**src/rtl/counter_pkg.sv**
```systemverilog
// Shared definitions for the interval-timer controller: FSM state encoding and mode codes.
package counter_pkg;

  typedef enum logic {
    ST_IDLE = 1'b0,
    ST_RUN  = 1'b1
  } state_t;

  localparam logic MODE_ONESHOT  = 1'b0;
  localparam logic MODE_PERIODIC = 1'b1;

endpackage : counter_pkg

```
**src/rtl/tick_counter.sv**
```systemverilog
// WIDTH-bit up counter with synchronous clear (priority) and advance enable.
module tick_counter #(
  parameter int WIDTH = 4
) (
  input  logic             clk,
  input  logic             rst_n,
  input  logic             clr,
  input  logic             en,
  output logic [WIDTH-1:0] q
);

  logic [WIDTH-1:0] r_q;

  // Counter register: clear beats enable, wraps modulo 2**WIDTH
  always_ff @(posedge clk or negedge rst_n) begin
    if (!rst_n) begin
      r_q <= {WIDTH{1'b0}};
    end else if (clr) begin
      r_q <= {WIDTH{1'b0}};
    end else if (en) begin
      r_q <= r_q + {{(WIDTH-1){1'b0}}, 1'b1};
    end else begin
      r_q <= r_q;
    end
  end

  assign q = r_q;

endmodule : tick_counter

```
**src/rtl/counter_ctrl.sv**
```systemverilog
// Interval timer sequencer: latches period/mode on start, drives the tick counter,
// detects terminal count and emits a registered one-cycle done pulse.
module counter_ctrl
  import counter_pkg::*;
#(
  parameter int WIDTH = 4
) (
  input  logic             clk,
  input  logic             rst_n,
  input  logic             start,
  input  logic             stop,
  input  logic             hold,
  input  logic             mode,
  input  logic [WIDTH-1:0] period,
  output logic             cnt_en,
  output logic [WIDTH-1:0] count,
  output logic             busy,
  output logic             done
);

  state_t           r_state;
  state_t           w_state_nxt;
  logic [WIDTH-1:0] r_period;
  logic             r_mode;
  logic             r_done;
  logic             w_done_nxt;
  logic             w_latch;
  logic             w_clr;
  logic             w_cnt_en;
  logic             w_terminal;
  logic [WIDTH-1:0] w_count;
  logic [WIDTH-1:0] w_term_val;

  // A stored period of 0 wraps to all-ones here, giving a 2**WIDTH interval
  assign w_term_val = r_period - {{(WIDTH-1){1'b0}}, 1'b1};
  assign w_cnt_en   = (r_state == ST_RUN) && !hold;
  assign w_terminal = w_cnt_en && (w_count == w_term_val);

  // Next-state, counter clear and done decode; stop outranks terminal count
  always_comb begin
    w_state_nxt = r_state;
    w_done_nxt  = 1'b0;
    w_latch     = 1'b0;
    w_clr       = 1'b0;
    case (r_state)
      ST_IDLE: begin
        if (start && !stop) begin
          w_latch     = 1'b1;
          w_clr       = 1'b1;
          w_state_nxt = ST_RUN;
        end else begin
          w_state_nxt = ST_IDLE;
        end
      end
      ST_RUN: begin
        if (stop) begin
          w_clr       = 1'b1;
          w_state_nxt = ST_IDLE;
        end else if (w_terminal) begin
          w_clr      = 1'b1;
          w_done_nxt = 1'b1;
          if (r_mode == MODE_PERIODIC) begin
            w_state_nxt = ST_RUN;
          end else begin
            w_state_nxt = ST_IDLE;
          end
        end else begin
          w_state_nxt = ST_RUN;
        end
      end
      default: begin
        w_clr       = 1'b1;
        w_state_nxt = ST_IDLE;
      end
    endcase
  end

  // State, latched configuration and done pulse registers
  always_ff @(posedge clk or negedge rst_n) begin
    if (!rst_n) begin
      r_state  <= ST_IDLE;
      r_period <= {WIDTH{1'b0}};
      r_mode   <= MODE_ONESHOT;
      r_done   <= 1'b0;
    end else begin
      r_state <= w_state_nxt;
      r_done  <= w_done_nxt;
      if (w_latch) begin
        r_period <= period;
        r_mode   <= mode;
      end else begin
        r_period <= r_period;
        r_mode   <= r_mode;
      end
    end
  end

  tick_counter #(
    .WIDTH (WIDTH)
  ) u_tick_counter (
    .clk   (clk),
    .rst_n (rst_n),
    .clr   (w_clr),
    .en    (w_cnt_en),
    .q     (w_count)
  );

  assign cnt_en = w_cnt_en;
  assign count  = w_count;
  assign busy   = (r_state == ST_RUN);
  assign done   = r_done;

endmodule : counter_ctrl

```
**config.mk**
```make
export PLATFORM = ihp-sg13g2
export DESIGN_NAME = counter_ctrl
export DESIGN_NICKNAME = d
export VERILOG_FILES = /design/src/rtl/counter_pkg.sv /design/src/rtl/tick_counter.sv /design/src/rtl/counter_ctrl.sv
export SDC_FILE = /design/constraint.sdc
export NUM_CORES = 1
export LEC_CHECK = 0
export BUFFER_PORTS_ARGS = -buffer_cell sg13g2_buf_1
export CORE_AREA = 20 20 83 86
export CTS_CLUSTER_DIAMETER = 30
export DETAILED_ROUTE_END_ITERATION = 10
export DIE_AREA = 0 0 103 106
export HOLD_SLACK_MARGIN = 0.03
export PLACE_DENSITY_LB_ADDON = 0.3
export SYNTH_ARGS = -nofsm -noshare
export SYNTH_HDL_FRONTEND = slang
export SYNTH_SLANG_ARGS = --single-unit
```
**constraint.sdc**
```tcl
create_clock -name clk -period 1 [get_ports clk]
set_input_delay 0.1 -clock clk [delete_from_list [all_inputs] [get_ports clk]]
set_output_delay 0.1 -clock clk [all_outputs]
set_load 0.005 [all_outputs]
```
After elaboration in Yosys (flattened, before gate mapping)
Cells that the tools add are included.
{ "totals": {"ramBits": 0, "output_inout_bits": 7, "n_memories": 0, "ff_bits": 11, "wordCells": 28, "inputBits": 10, "rom_bits": 0, "latch_bits": 0} }
{ "classes": {"add_sub_neg": 2, "n_lt_le_gt_ge": 0, "bitwise_logic": 1, "shifts": 0, "reduce_logical": 6, "mul": 0, "div_mod_pow": 0, "mux": 13, "eq_ne": 1} }
{ "op_table": {"columns": ["op", "n"], "rows": [
  ["$mux W1", 9],
  ["$mux W4", 2],
  ["$add A4 B1 Y4 const B", 1],
  ["$eq A4 B4 Y1", 1],
  ["$pmux W1 S2", 2],
  ["$sub A4 B1 Y4 const B", 1],
  ["$logic_and A1 B1 Y1", 3],
  ["$logic_not A1 Y1", 2],
  ["$reduce_bool A2 Y1", 1],
  ["$not A1 Y1", 1]
]} }

Depth between registers and ports, before layout
Gate-level depths: netlist of run 1.
{ "logic_depth": {"word_depth": 7, "depth_mapped": 5} }

Hierarchy
A second synthesis of run 1 with hierarchy kept.
{ "hier_totals": {"cells_unflattened": 50, "area_unflattened_um2": 988.8} }
{ "by_module_without_submodules": {"columns": ["module", "cells_each", "instances", "seq_area_each_um2", "area_each_um2"], "rows": [
  ["counter_ctrl", 35, 1, 342.9, 678.6],
  ["tick_counter", 15, 1, 196.0, 310.3]
]} }

Worst setup path after synthesis of run 1
OpenSTA, ideal clock, no wires.
{ "synth_path": {"path_type": "reg-to-reg", "start": "reg u_tick_counter.r_q[3], in the netlist u_tick_counter.q[3]", "end": "reg r_done, in the netlist done", "period_less_slack_ps": 906, "required_ps": 883, "t_arrival_ps": 789, "setup_ps": 117, "path_stages_with_launch": 6, "slack_ps": 94, "cell_sequence": "dfrbpq_1 xnor2_1 nor4_1 a221oi_1 nor3_2 and2_1"} }
{ "synth_via": {"elab_chain_len": 5} }
{ "synth_rtl": {"columns": ["element", "line", "text"], "rows": [
  ["start, declared", "tick_counter.sv:12", "logic [WIDTH-1:0] r_q;"],
  ["start signal, assigned", "tick_counter.sv:17", "r_q <= {WIDTH{1'b0}};"],
  ["start signal, assigned", "tick_counter.sv:19", "r_q <= {WIDTH{1'b0}};"],
  ["start signal, assigned", "tick_counter.sv:21", "r_q <= r_q + {{(WIDTH-1){1'b0}}, 1'b1};"],
  ["$eq A4 B4 Y1", "counter_ctrl.sv:37", "assign w_terminal = w_cnt_en && (w_count == w_term_val);"],
  ["$logic_and A1 B1 Y1", "counter_ctrl.sv:37", null],
  ["$mux W1", "counter_ctrl.sv:59", "end else if (w_terminal) begin"],
  ["$mux W1", "counter_ctrl.sv:56", "if (stop) begin"],
  ["$mux W1", "counter_ctrl.sv:45", "case (r_state)"],
  ["net w_done_nxt", "counter_ctrl.sv:26", "logic w_done_nxt;"],
  ["end signal, assigned", "counter_ctrl.sv:87", "r_done <= w_done_nxt;"],
  ["end, declared", "counter_ctrl.sv:25", "logic r_done;"]
]} }
The timed path passes the listed nets, and every way through them passes these cells.
A chain may end at the register's enable or synchronous reset.

Worst setup path after layout of run 1
{ "layout_path": {"start": "reg r_period[3]", "end": "reg u_tick_counter.r_q[2], in the netlist u_tick_counter.q[2]"} }
{ "layout_via": {"elab_chain_len": 7, "word_cells_on_any_way": 8, "cone_classes": "1 x add/sub; 1 x eq/ne; 4 x mux; 2 x reduce/logical"} }
{ "layout_rtl": {"columns": ["element", "line", "text"], "rows": [
  ["start, declared", "counter_ctrl.sv:23", "logic [WIDTH-1:0] r_period;"],
  ["start signal, assigned", "counter_ctrl.sv:82", "r_period <= {WIDTH{1'b0}};"],
  ["start signal, assigned", "counter_ctrl.sv:89", "r_period <= period;"],
  ["start signal, assigned", "counter_ctrl.sv:92", "r_period <= r_period;"],
  ["$sub A4 B1 Y4 (*)", "counter_ctrl.sv:35", "assign w_term_val = r_period - {{(WIDTH-1){1'b0}}, 1'b1};"],
  ["$eq A4 B4 Y1 (*)", "counter_ctrl.sv:37", null],
  ["$logic_and A1 B1 Y1 (*)", "counter_ctrl.sv:37", null],
  ["$mux W1 (*)", "counter_ctrl.sv:59", null],
  ["$mux W1 (*)", "counter_ctrl.sv:56", null],
  ["$pmux W1 S2 (*)", "counter_ctrl.sv:45", null],
  ["$mux W4 or $reduce_bool A2 Y1 (tied branches)", null, null]
]} }
Mark *: on every way between the ends. The rest lies on a longest branch, timed or not.

==> results.json, run 1 <==
{
  "fin_crit_sh_pct": 101,
  "cp_max_fo": 5,
  "synth_flop_cell": "dfrbpq_1",
  "synthTopCellsByCount": "dfrbpq_1, nor3_1, inv_1",
  "crit_required_ns": 1.03,
  "fin_setup_tns_ns": -0.0122,
  "drv_fanout": 0,
  "firstDrtPassIters": 2,
  "grt_pass1_vias": 476,
  "cts_tree": "done",
  "cap_violations": 0,
  "critical_path_class": "flip-flop to flip-flop",
  "core_sq_mm": 0.00377,
  "hpwl_um": 1560,
  "fin_area_sq_mm": 0.00128,
  "htree_levels": 1,
  "crit_path_max_incr_delay_ns": 0.20,
  "final_nets": 97,
  "synth_compound_area_share_pct": 6.27,
  "fin_cells": 86,
  "io_pins": 17,
  "syn-instance-count": 54,
  "seq_area_frac_synth_pct": 53.2,
  "grt_use_total_pct": 2.64,
  "hold_violations": 0,
  "power_density_mw_per_mm2": 790,
  "area_growth_pct": 26.0,
  "dr.first_iter.drc_count": 31,
  "worst_pin_slew_ns": 0.193,
  "dp_slack_ns": 0.0433,
  "synth_area_leaders": "dfrbpq_1, mux2_1, nor3_1",
  "synth-seq-cells": 11,
  "clk_latency_ns": 0.17,
  "path_clk_slew_ns": 0.07,
  "max_freq_mhz": 993,
  "die_w_um": 103,
  "initial_core_util_pct": 26.8,
  "vias": 442,
  "grt_max_degree": 8,
  "yosysMostFrequentCell": "dfrbpq_1",
  "synth_nets": 64,
  "crit_slowest_cell": "dfrbpq_2",
  "skew_ns": 0.00471,
  "wl_per_cell_um": 22.9,
  "yosys.cell_types.count": 20,
  "setup_viol": 2,
  "hold_buffers": 0,
  "n_antenna_cell": 0,
  "chipHeight_um": 106,
  "row_count": 16,
  "wl_metal3_um": 747,
  "yosysWarnings": 1,
  "synth_simple_gate_area_share_pct": 22.0,
  "io_buffer_count": 16,
  "netlist.area_leader.share_pct": 53.2,
  "utilization_pct": 33.8,
  "cp.arrival_ns": 1.04,
  "dieArea_sq_mm": 0.0109,
  "rsz0062_at_grt": "yes",
  "grt_pass1_wl_um": 3000,
  "drive_gt1_share_pct": 15.1,
  "status": "finished, violations left",
  "synth_comb_area_leader": "simple AND/OR/NAND/NOR gates",
  "drv_slew": 0,
  "period_minus_slack_ns": 1.01,
  "worstHoldPathType": "input pin to flip-flop",
  "route.detailed.drc": 0,
  "gp_congestion": 0.505,
  "placed_area_sq_mm": 0.00120,
  "cts_root_buf": "buf_2",
  "ir_worst_vdd_v": 0.00356,
  "place_inst": 80,
  "antenna_found_initial": 0,
  "via_per_inst": 5.14,
  "synth_xor_area_share_pct": 8.60,
  "syn_area_sq_mm": 0.00101,
  "crit_path_end_kind": "flip-flop",
  "wl_metal4_um": 0,
  "yosysTopAreaCell": "dfrbpq_1",
  "fin_ws_ns": -0.00667,
  "clockBufferDepth": 2,
  "syn_avg_cell_area_sq_um": 18.7,
  "cts_sinks": 11,
  "taps": 0,
  "ant_nets": 0,
  "p_leak_nw": 158,
  "violations": "negative setup slack",
  "crit_chain": "xnor2_1, and2_1, a221oi_1, nor3_2, nor3_1",
  "max_slew_margin_pct": 92.3,
  "yosys-mux-area-fraction_pct": 7.17,
  "grt-ovfl-total": 0,
  "cts_buffers": 3,
  "wl_metal2_um": 1220,
  "wirelength_um": 1970,
  "start_kind": "flip-flop"
}
[repair_timing]
action / 4_1_cts / 5_1_grt
gates resized for setup: 0 / 4
setup endpoints to repair: 0 / 6
setup buffers: 0 / 2
[placed cells by master (no fill, tap or decap)]
| cell type | n |
|---|---|
| o21ai_1 | 2 |
| nand2_1 | 3 |
| a21oi_1 | 2 |
| nand2b_1 | 1 |
| nor3_1 | 5 |
| and2_1 | 3 |
| inv_1 | 6 |
| buf_1 | 26 |
| nor3_2 | 3 |
| mux2_1 | 4 |
| buf_2 | 5 |
| nor2_1 | 1 |
| xor2_1 | 3 |
| xnor2_1 | 3 |
| a21o_1 | 1 |
| dfrbpq_2 | 1 |
| nor2b_1 | 1 |
| nand3_1 | 1 |
| nor2_2 | 1 |
| dfrbpq_1 | 10 |
| a221oi_1 | 1 |
| nor2b_2 | 1 |
| nor4_2 | 2 |
[final cells by class]
cell class | count | area, sq um
Clock buffer | 3 | 27.2
Clock inverter | 1 | 5.44
Fill cell | 262 | 2500
Inverter | 5 | 27.2
Multi-Input combinational cell | 38 | 468
Sequential cell | 11 | 541
Timing Repair Buffer | 28 | 207
[critical path: cells and delay by family, from the launching register on]
| kind | cells | cell delay [ns] |
|---|---|---|
| compound gates | 1 | 0.18 |
| xor+xnor | 1 | 0.13 |
| flops | 1 | 0.20 |
| simple gates | 3 | 0.36 |
[path summary, 6_finish.rpt]
path / cells past startpoint / slack (ns) / start / end
worst max-delay path: 5 / -0.007 / r_period[3]$_DFFE_PN0P_ / u_tick_counter.q[2]$_DFFE_PN0P_
worst min-delay path: 3 / 0.08 / mode / r_mode$_DFFE_PN0P_
max in group asynchronous: 2 / 0.62 / rst_n / r_period[1]$_DFFE_PN0P_
worst max register to register: 5 / -0.007 / r_period[3]$_DFFE_PN0P_ / u_tick_counter.q[2]$_DFFE_PN0P_
worst min register to register: 2 / 0.32 / r_mode$_DFFE_PN0P_ / busy$_DFF_PN0_
min in group asynchronous: 1 / 0.19 / rst_n / done$_DFF_PN0_
[registers in the layout, indices dropped and copies added (netlist names)]
register	count
busy	1
done	1
r_mode	1
r_period	4
u_tick_counter.q	4
[through the flow]
step / hold WS, ns / power (W)
5_1_grt: 0.0879 / 0.00105
6_report: 0.0833 / 0.00101
3_3_place_gp: 0.264 / 0.000850
4_1_cts: 0.0832 / 0.00100
3_5_place_dp: 0.266 / 0.000853
2_1_floorplan: 0.196 / 0.000789
[kinds of logic after synthesis]
logic type | Yosys count
simple gates | 22
xor+xnor | 6
compound gates | 6
buf+inv | 5
mux | 4
flops | 11
[power by group]
group          total, W  internal [W]  switching, W
registers      0.000683      0.000657     0.0000260
clock network  0.000156     0.0000630     0.0000925
logic          0.000170     0.0000854     0.0000843
total           0.00101      0.000805      0.000203
[layer usage]
| layer | share of wire [%] | track usage [%] | vias up |
|---|---|---|---|
| Metal5 | 0 | 0 | - |
| Metal4 | 0 | 0 | 0 |
| Metal3 | 38 | 3.85 | 0 |
| Metal2 | 62 | 7.22 | 184 |
| Metal1 | - | - | 258 |
No activity file was read; power rests on OpenSTA's default activity.
==> run 2, diff against run 1 <==
CTS_BUF_LIST = sg13g2_buf_2 sg13g2_buf_4 sg13g2_buf_8   (was default)
SYNTH_HIERARCHICAL = 1   (was default)
==> run 2 against run 1 <==
Effect of this change: the run still ends with negative setup slack unresolved; combinational power up 15%; highest routed layer is now Metal4; critical path type unchanged; cell area down 1.4%; largest cell class unchanged; clock power about the same; sequential power about the same; via count is 3.8% lower.
==> results.json, run 2 <==
{
  "clk_latency_ns": 0.16,
  "ir_worst_vdd_v": 0.00443,
  "antenna_found_initial": 0,
  "fin_crit_sh_pct": 101,
  "holdPathStages": 2,
  "power_switching_w": 0.000204,
  "dr.first_iter.drc_count": 12,
  "r2r_end": "u_tick_counter/q[1]$_DFFE_PN0P_",
  "hold_path_end": "r_period[1]$_DFFE_PN0P_",
  "drv_slew": 0,
  "final_cell_mix": "buf_1, dfrbpq_1, mux2_1, nor2b_1",
  "hold_start": "period[1]",
  "io_pins": 17,
  "die_w_um": 103,
  "violations": "negative setup slack",
  "reg2reg_depth": 5,
  "p_comb_share_pct": 18.9,
  "n_antenna_cell": 0,
  "cts_tree": "done",
  "start_kind": "flip-flop",
  "synth_flop_cell": "dfrbpq_1",
  "synth_area_leaders": "dfrbpq_1, mux2_1, xor2_1",
  "power_density_mw_per_mm2": 823,
  "fillers": 260,
  "cts_root_buf": "buf_2",
  "skew_ns": 0.000358,
  "wl_per_cell_um": 23.0,
  "syn-instance-count": 50,
  "path_clk_slew_ns": 0.06,
  "status": "finished, violations left",
  "synthTopCellsByCount": "dfrbpq_1, mux2_1, nor2b_1",
  "cp_max_fo": 4,
  "seq_area_frac_synth_pct": 54.5,
  "grt_use_total_pct": 2.65,
  "firstDrtPassIters": 4,
  "hold_violations": 0,
  "drv_fanout": 0,
  "cts_buffers": 3,
  "swShare_pct": 19.7,
  "grt_pass1_wl_um": 3010,
  "yosys.cell_types.count": 18,
  "setup_viol": 1,
  "fin_cells": 83,
  "cp.depth": 5,
  "grt-ovfl-total": 0,
  "clkPwrFrac_pct": 15.0,
  "top_layer_used": "Metal4",
  "synth-seq-cells": 11,
  "crit_path_end_kind": "flip-flop",
  "ant_nets": 0,
  "initial_core_util_pct": 26.2,
  "grt_pass1_vias": 481,
  "worstHoldPathType": "input pin to flip-flop",
  "route.detailed.drc": 0,
  "cts_sinks": 11,
  "worst_pin_slew_ns": 0.195,
  "cp.arrival_ns": 1.05,
  "dieArea_sq_mm": 0.0109,
  "chipHeight_um": 106,
  "wirelength_um": 1910,
  "max_slew_margin_pct": 92.2,
  "taps": 0,
  "wl_metal4_um": 27,
  "io_buffer_count": 16,
  "fin_setup_tns_ns": -0.0119,
  "htree_levels": 1,
  "fin_ws_ns": -0.0119,
  "rrSetupSlack_ns": -0.01,
  "drive_gt1_share_pct": 12.0,
  "syn_area_sq_um": 989,
  "internal_power_w": 0.000831,
  "synth_nets": 60,
  "netlist.area_leader.share_pct": 54.5,
  "crit_start": "u_tick_counter/q[3]$_DFFE_PN0P_",
  "yosysTopAreaCell": "dfrbpq_1",
  "grt_max_degree": 7,
  "gp_congestion": 0.488,
  "syn_avg_cell_area_sq_um": 19.8,
  "place_inst": 77,
  "cap_violations": 0,
  "hpwl_um": 1540,
  "via_per_inst": 5.12,
  "p_leak_nw": 160,
  "max_freq_mhz": 988,
  "path_buf_inv": 0,
  "wl_metal3_um": 888,
  "wl_metal2_um": 996,
  "crit_chain": "xor2_1, mux2_1, a21oi_2, o21ai_1, nor2_1",
  "row_count": 16,
  "cp_top_family": "multiplexers",
  "yosysWarnings": 4,
  "area_growth_pct": 27.2,
  "power_frac_seq_pct": 66.1,
  "critical_path_class": "flip-flop to flip-flop",
  "crit_required_ns": 1.04,
  "core_sq_mm": 0.00377,
  "vias": 425,
  "mostFrequentLayoutCell": "buf_1",
  "crit_path_max_incr_delay_ns": 0.22,
  "r2r-start": "u_tick_counter/q[3]$_DFFE_PN0P_",
  "crit_slowest_cell": "mux2_1",
  "final_nets": 94,
  "yosysMostFrequentCell": "dfrbpq_1",
  "period_minus_slack_ns": 1.01,
  "clockBufferDepth": 2,
  "rsz0062_at_grt": "yes"
}
-- run 2: cell count changes in the layout (fill, tap and decap cells not counted), sizes merged, moves of 2 or more --
cell,previous run,this run
xor2,3,5
and2,3,1
xnor2,3,1
nor2,2,5
nor3,8,2
mux2,4,7
nor2b,2,6
inv,6,3
-- run 2: worst max-delay path by stage --
| stage | slack (ns) | end |
|---|---|---|
| final | -0.01 | u_tick_counter/q[1]$_DFFE_PN0P_ |
| after global routing | -0.07 | u_tick_counter/q[0]$_DFFE_PN0P_ |
| after CTS | 0.006 | u_tick_counter/q[0]$_DFFE_PN0P_ |
| after detailed placement | 0.04 | u_tick_counter/q[0]$_DFFE_PN0P_ |
| after global placement | 0.03 | u_tick_counter/q[0]$_DFFE_PN0P_ |
| after floorplan | 0.08 | u_tick_counter/q[0]$_DFFE_PN0P_ |
-- run 2: kinds of logic after synthesis --
logic type	count (synthesis)	share of synthesized area, %
AOI/OAI and AO/OA	5	5.50
and+or+nand+nor	19	17.2
muxes	7	12.8
xor gates and xnor gates	6	8.81
DFF	11	54.5
buffers and inverters	2	1.10
-- run 2: timing repair --
item                       in CTS  in global routing
setup buffers                   0                  2
gates resized for setup         0                  5
hold buffers                    0                  0
setup endpoints to repair       0                  5
hold endpoints to repair        0                  0
-- run 2: through the flow --
stage	cell area (sq um)	hold slack [ns]	setup WS, ns	total power [W]	util (%)
after floorplan	989	0.156	0.0825	0.000804	-
after detailed placement	1190	0.289	0.0376	0.000868	31.4
final	1260	0.115	-0.0119	0.00104	33.3
after global placement	1190	0.284	0.0310	0.000867	31.4
after global routing	1260	0.0993	-0.0696	0.00108	33.3
after CTS	1220	0.103	0.00598	0.00102	32.3
-- run 2: power groups by stage --
stage / Clock (W) / Sequential (W) / Combinational (W)
after floorplan: 0 / 0.000697 / 0.000108
after global placement: 0 / 0.000691 / 0.000176
after detailed placement: 0 / 0.000692 / 0.000175
after CTS: 0.000164 / 0.000680 / 0.000179
after global routing: 0.000176 / 0.000689 / 0.000220
final: 0.000155 / 0.000684 / 0.000196
-- run 2: worst reg2reg max path: stages (launching register included) --
cell and delay (ns):
dfrbpq_1 0.20, xor2_1 0.16, mux2_1 0.22, a21oi_2 0.09, o21ai_1 0.12, nor2_1 0.10
-- run 2: layout make-up --
| cell class | instances | area [sq um] | share of cell area (%) |
|---|---|---|---|
| inverter | 2 | 10.9 | 0.866 |
| clock buffer | 3 | 27.2 | 2.16 |
| clock inverter | 1 | 5.44 | 0.433 |
| multi-input combinational | 37 | 459 | 36.5 |
| timing repair buffer | 29 | 212 | 16.9 |
| sequential | 11 | 543 | 43.1 |
-- run 2: metal layers --
| layer | track usage (%) | up-vias |
|---|---|---|
| Metal5 | 0 | - |
| Metal4 | 0 | 0 |
| Metal3 | 4.84 | 7 |
| Metal2 | 5.89 | 173 |
| Metal1 | - | 245 |
==> run 3, diff against run 2 <==
PLACE_DENSITY = 0.52   (was default)
PLACE_DENSITY_LB_ADDON = default   (was 0.3)
==> run 3 against run 2 <==
Effect of this change: cell count did not move; cell area unchanged; clock skew is 0.0020 ns higher; via count up 2.4%; count of clock-buffer cells in the layout unchanged; the run still ends with negative setup slack unresolved; core utilization did not move; maximum frequency fell by 1.9%; die area unchanged; critical endpoint is now busy$_DFF_PN0_; global-route usage is 0.12 points lower; critical path depth unchanged; hold slack better by 0.0038 ns; sequential power about the same.
==> results.json, run 3 (synthesis gave the netlist of run 2 again) <==
{
  "path_buf_inv": 1,
  "gp_congestion": 0.481,
  "r2r_end": "busy$_DFF_PN0_",
  "cts_tree": "done",
  "crit_path_end_kind": "flip-flop",
  "taps": 0,
  "worstHoldPathType": "input pin to flip-flop",
  "drv_fanout": 0,
  "crit_chain": "xor2_1, mux2_1, buf_1, a21o_1, a221oi_1",
  "cap_violations": 0,
  "chipHeight_um": 106,
  "violations": "negative setup slack",
  "wl_per_cell_um": 21.9,
  "cts_buffers": 3,
  "rrSetupSlack_ns": -0.03,
  "cp_max_fo": 2,
  "mostFrequentLayoutCell": "buf_1",
  "critical_path_class": "flip-flop to flip-flop",
  "wirelength_um": 1820,
  "drv_slew": 0,
  "fillers": 255,
  "ant_nets": 0,
  "grt_pass1_wl_um": 2890,
  "route.detailed.drc": 0,
  "utilization_pct": 33.3,
  "clockBufferDepth": 2,
  "antenna_found_initial": 0,
  "start_kind": "flip-flop",
  "cp.depth": 5,
  "crit_path_max_incr_delay_ns": 0.22,
  "initial_core_util_pct": 26.2,
  "hold_start": "mode",
  "clk_latency_ns": 0.16,
  "rsz0062_at_grt": "yes",
  "firstDrtPassIters": 3,
  "core_sq_mm": 0.00377,
  "place_inst": 75,
  "max_freq_mhz": 969,
  "status": "finished, violations left",
  "hold_violations": 0,
  "n_antenna_cell": 0,
  "path_clk_slew_ns": 0.06,
  "worst_pin_slew_ns": 0.198,
  "period_minus_slack_ns": 1.03,
  "dr.first_iter.drc_count": 12,
  "skew_ns": 0.00236,
  "vias": 435,
  "r2r-start": "u_tick_counter/q[3]$_DFFE_PN0P_",
  "cp_top_family": "compound AO/OA/AOI/OAI gates",
  "setup_viol": 5,
  "holdPathStages": 2,
  "p_comb_share_pct": 18.9,
  "hpwl_um": 1460,
  "dieArea_sq_mm": 0.0109,
  "grt_max_degree": 8,
  "power_density_mw_per_mm2": 817,
  "crit_slowest_cell": "mux2_1",
  "cts_root_buf": "buf_2",
  "wl_metal3_um": 816,
  "grt_pass1_vias": 459,
  "final_cell_mix": "buf_1, dfrbpq_1, mux2_1, nor2b_1",
  "fin_crit_sh_pct": 103,
  "crit_required_ns": 1.03,
  "fin_setup_tns_ns": -0.0937,
  "drive_gt1_share_pct": 12.0,
  "reg2reg_depth": 5,
  "cp.arrival_ns": 1.06,
  "htree_levels": 1,
  "swShare_pct": 19.1,
  "power_frac_seq_pct": 66.6,
  "wl_metal4_um": 5,
  "area_growth_pct": 27.2,
  "row_count": 16,
  "fin_cells": 83,
  "fin_ws_ns": -0.0315,
  "io_pins": 17,
  "internal_power_w": 0.000830,
  "max_slew_margin_pct": 92.1,
  "grt_use_total_pct": 2.53,
  "final_nets": 94,
  "grt-ovfl-total": 0,
  "io_buffer_count": 16,
  "clkPwrFrac_pct": 14.6,
  "wl_metal2_um": 995,
  "via_per_inst": 5.24,
  "hold_path_end": "r_mode$_DFFE_PN0P_",
  "ir_worst_vdd_v": 0.00606,
  "hold_buffers": 0,
  "cts_sinks": 11,
  "die_w_um": 103,
  "power_switching_w": 0.000197,
  "p_leak_nw": 161
}
==> run 3: worst max path at each step <==
stage | start | end | slack, ns
floorplan | u_tick_counter/q[3]$_DFFE_PN0P_ | u_tick_counter/q[0]$_DFFE_PN0P_ | 0.08
global placement | u_tick_counter/q[3]$_DFFE_PN0P_ | u_tick_counter/q[1]$_DFFE_PN0P_ | 0.04
detailed placement | u_tick_counter/q[3]$_DFFE_PN0P_ | u_tick_counter/q[1]$_DFFE_PN0P_ | 0.01
CTS | u_tick_counter/q[3]$_DFFE_PN0P_ | u_tick_counter/q[0]$_DFFE_PN0P_ | -0.01
global route | u_tick_counter/q[3]$_DFFE_PN0P_ | u_tick_counter/q[1]$_DFFE_PN0P_ | -0.10
finish | u_tick_counter/q[3]$_DFFE_PN0P_ | busy$_DFF_PN0_ | -0.03
==> run 3: area by class of cell <==
type / count / area, sq um / area share [%]
multi-input combinational: 37 / 459 / 36.5
sequential: 11 / 541 / 43.0
clock inverter: 1 / 5.44 / 0.433
timing repair buffer: 29 / 214 / 17.0
inverter: 2 / 10.9 / 0.866
clock buffer: 3 / 27.2 / 2.16
==> run 3: routing by layer <==
metal / vias up / share of wire [%] / global-route usage (%)
Metal4: 0 / 0.28 / 0
Metal1: 246 / - / -
Metal2: 187 / 55 / 6.25
Metal3: 2 / 45 / 4.18
Metal5: - / 0 / 0
==> run 3: metrics by stage <==
| step | hold slack [ns] | area (sq um) | setup slack (ns) | power, W |
|---|---|---|---|---|
| after detailed placement | 0.289 | 1170 | 0.0120 | 0.000863 |
| after floorplan | 0.156 | 989 | 0.0825 | 0.000804 |
| after CTS | 0.108 | 1240 | -0.0150 | 0.00103 |
| after global placement | 0.289 | 1170 | 0.0362 | 0.000861 |
| after global routing | 0.107 | 1260 | -0.104 | 0.00107 |
| final | 0.119 | 1260 | -0.0315 | 0.00103 |
==> run 3: power by group through the flow <==
stage | logic [W] | registers [W] | clock network, W
floorplan | 0.000108 | 0.000697 | 0
global placement | 0.000168 | 0.000692 | 0
detailed placement | 0.000170 | 0.000694 | 0
CTS | 0.000185 | 0.000685 | 0.000157
global route | 0.000217 | 0.000689 | 0.000168
finish | 0.000194 | 0.000684 | 0.000150
==> run 3: repair_timing <==
item	in CTS	in global routing
gates resized for setup	2	2
setup buffers	3	1
pin swaps	2	2
endpoints found under the setup margin	4	5
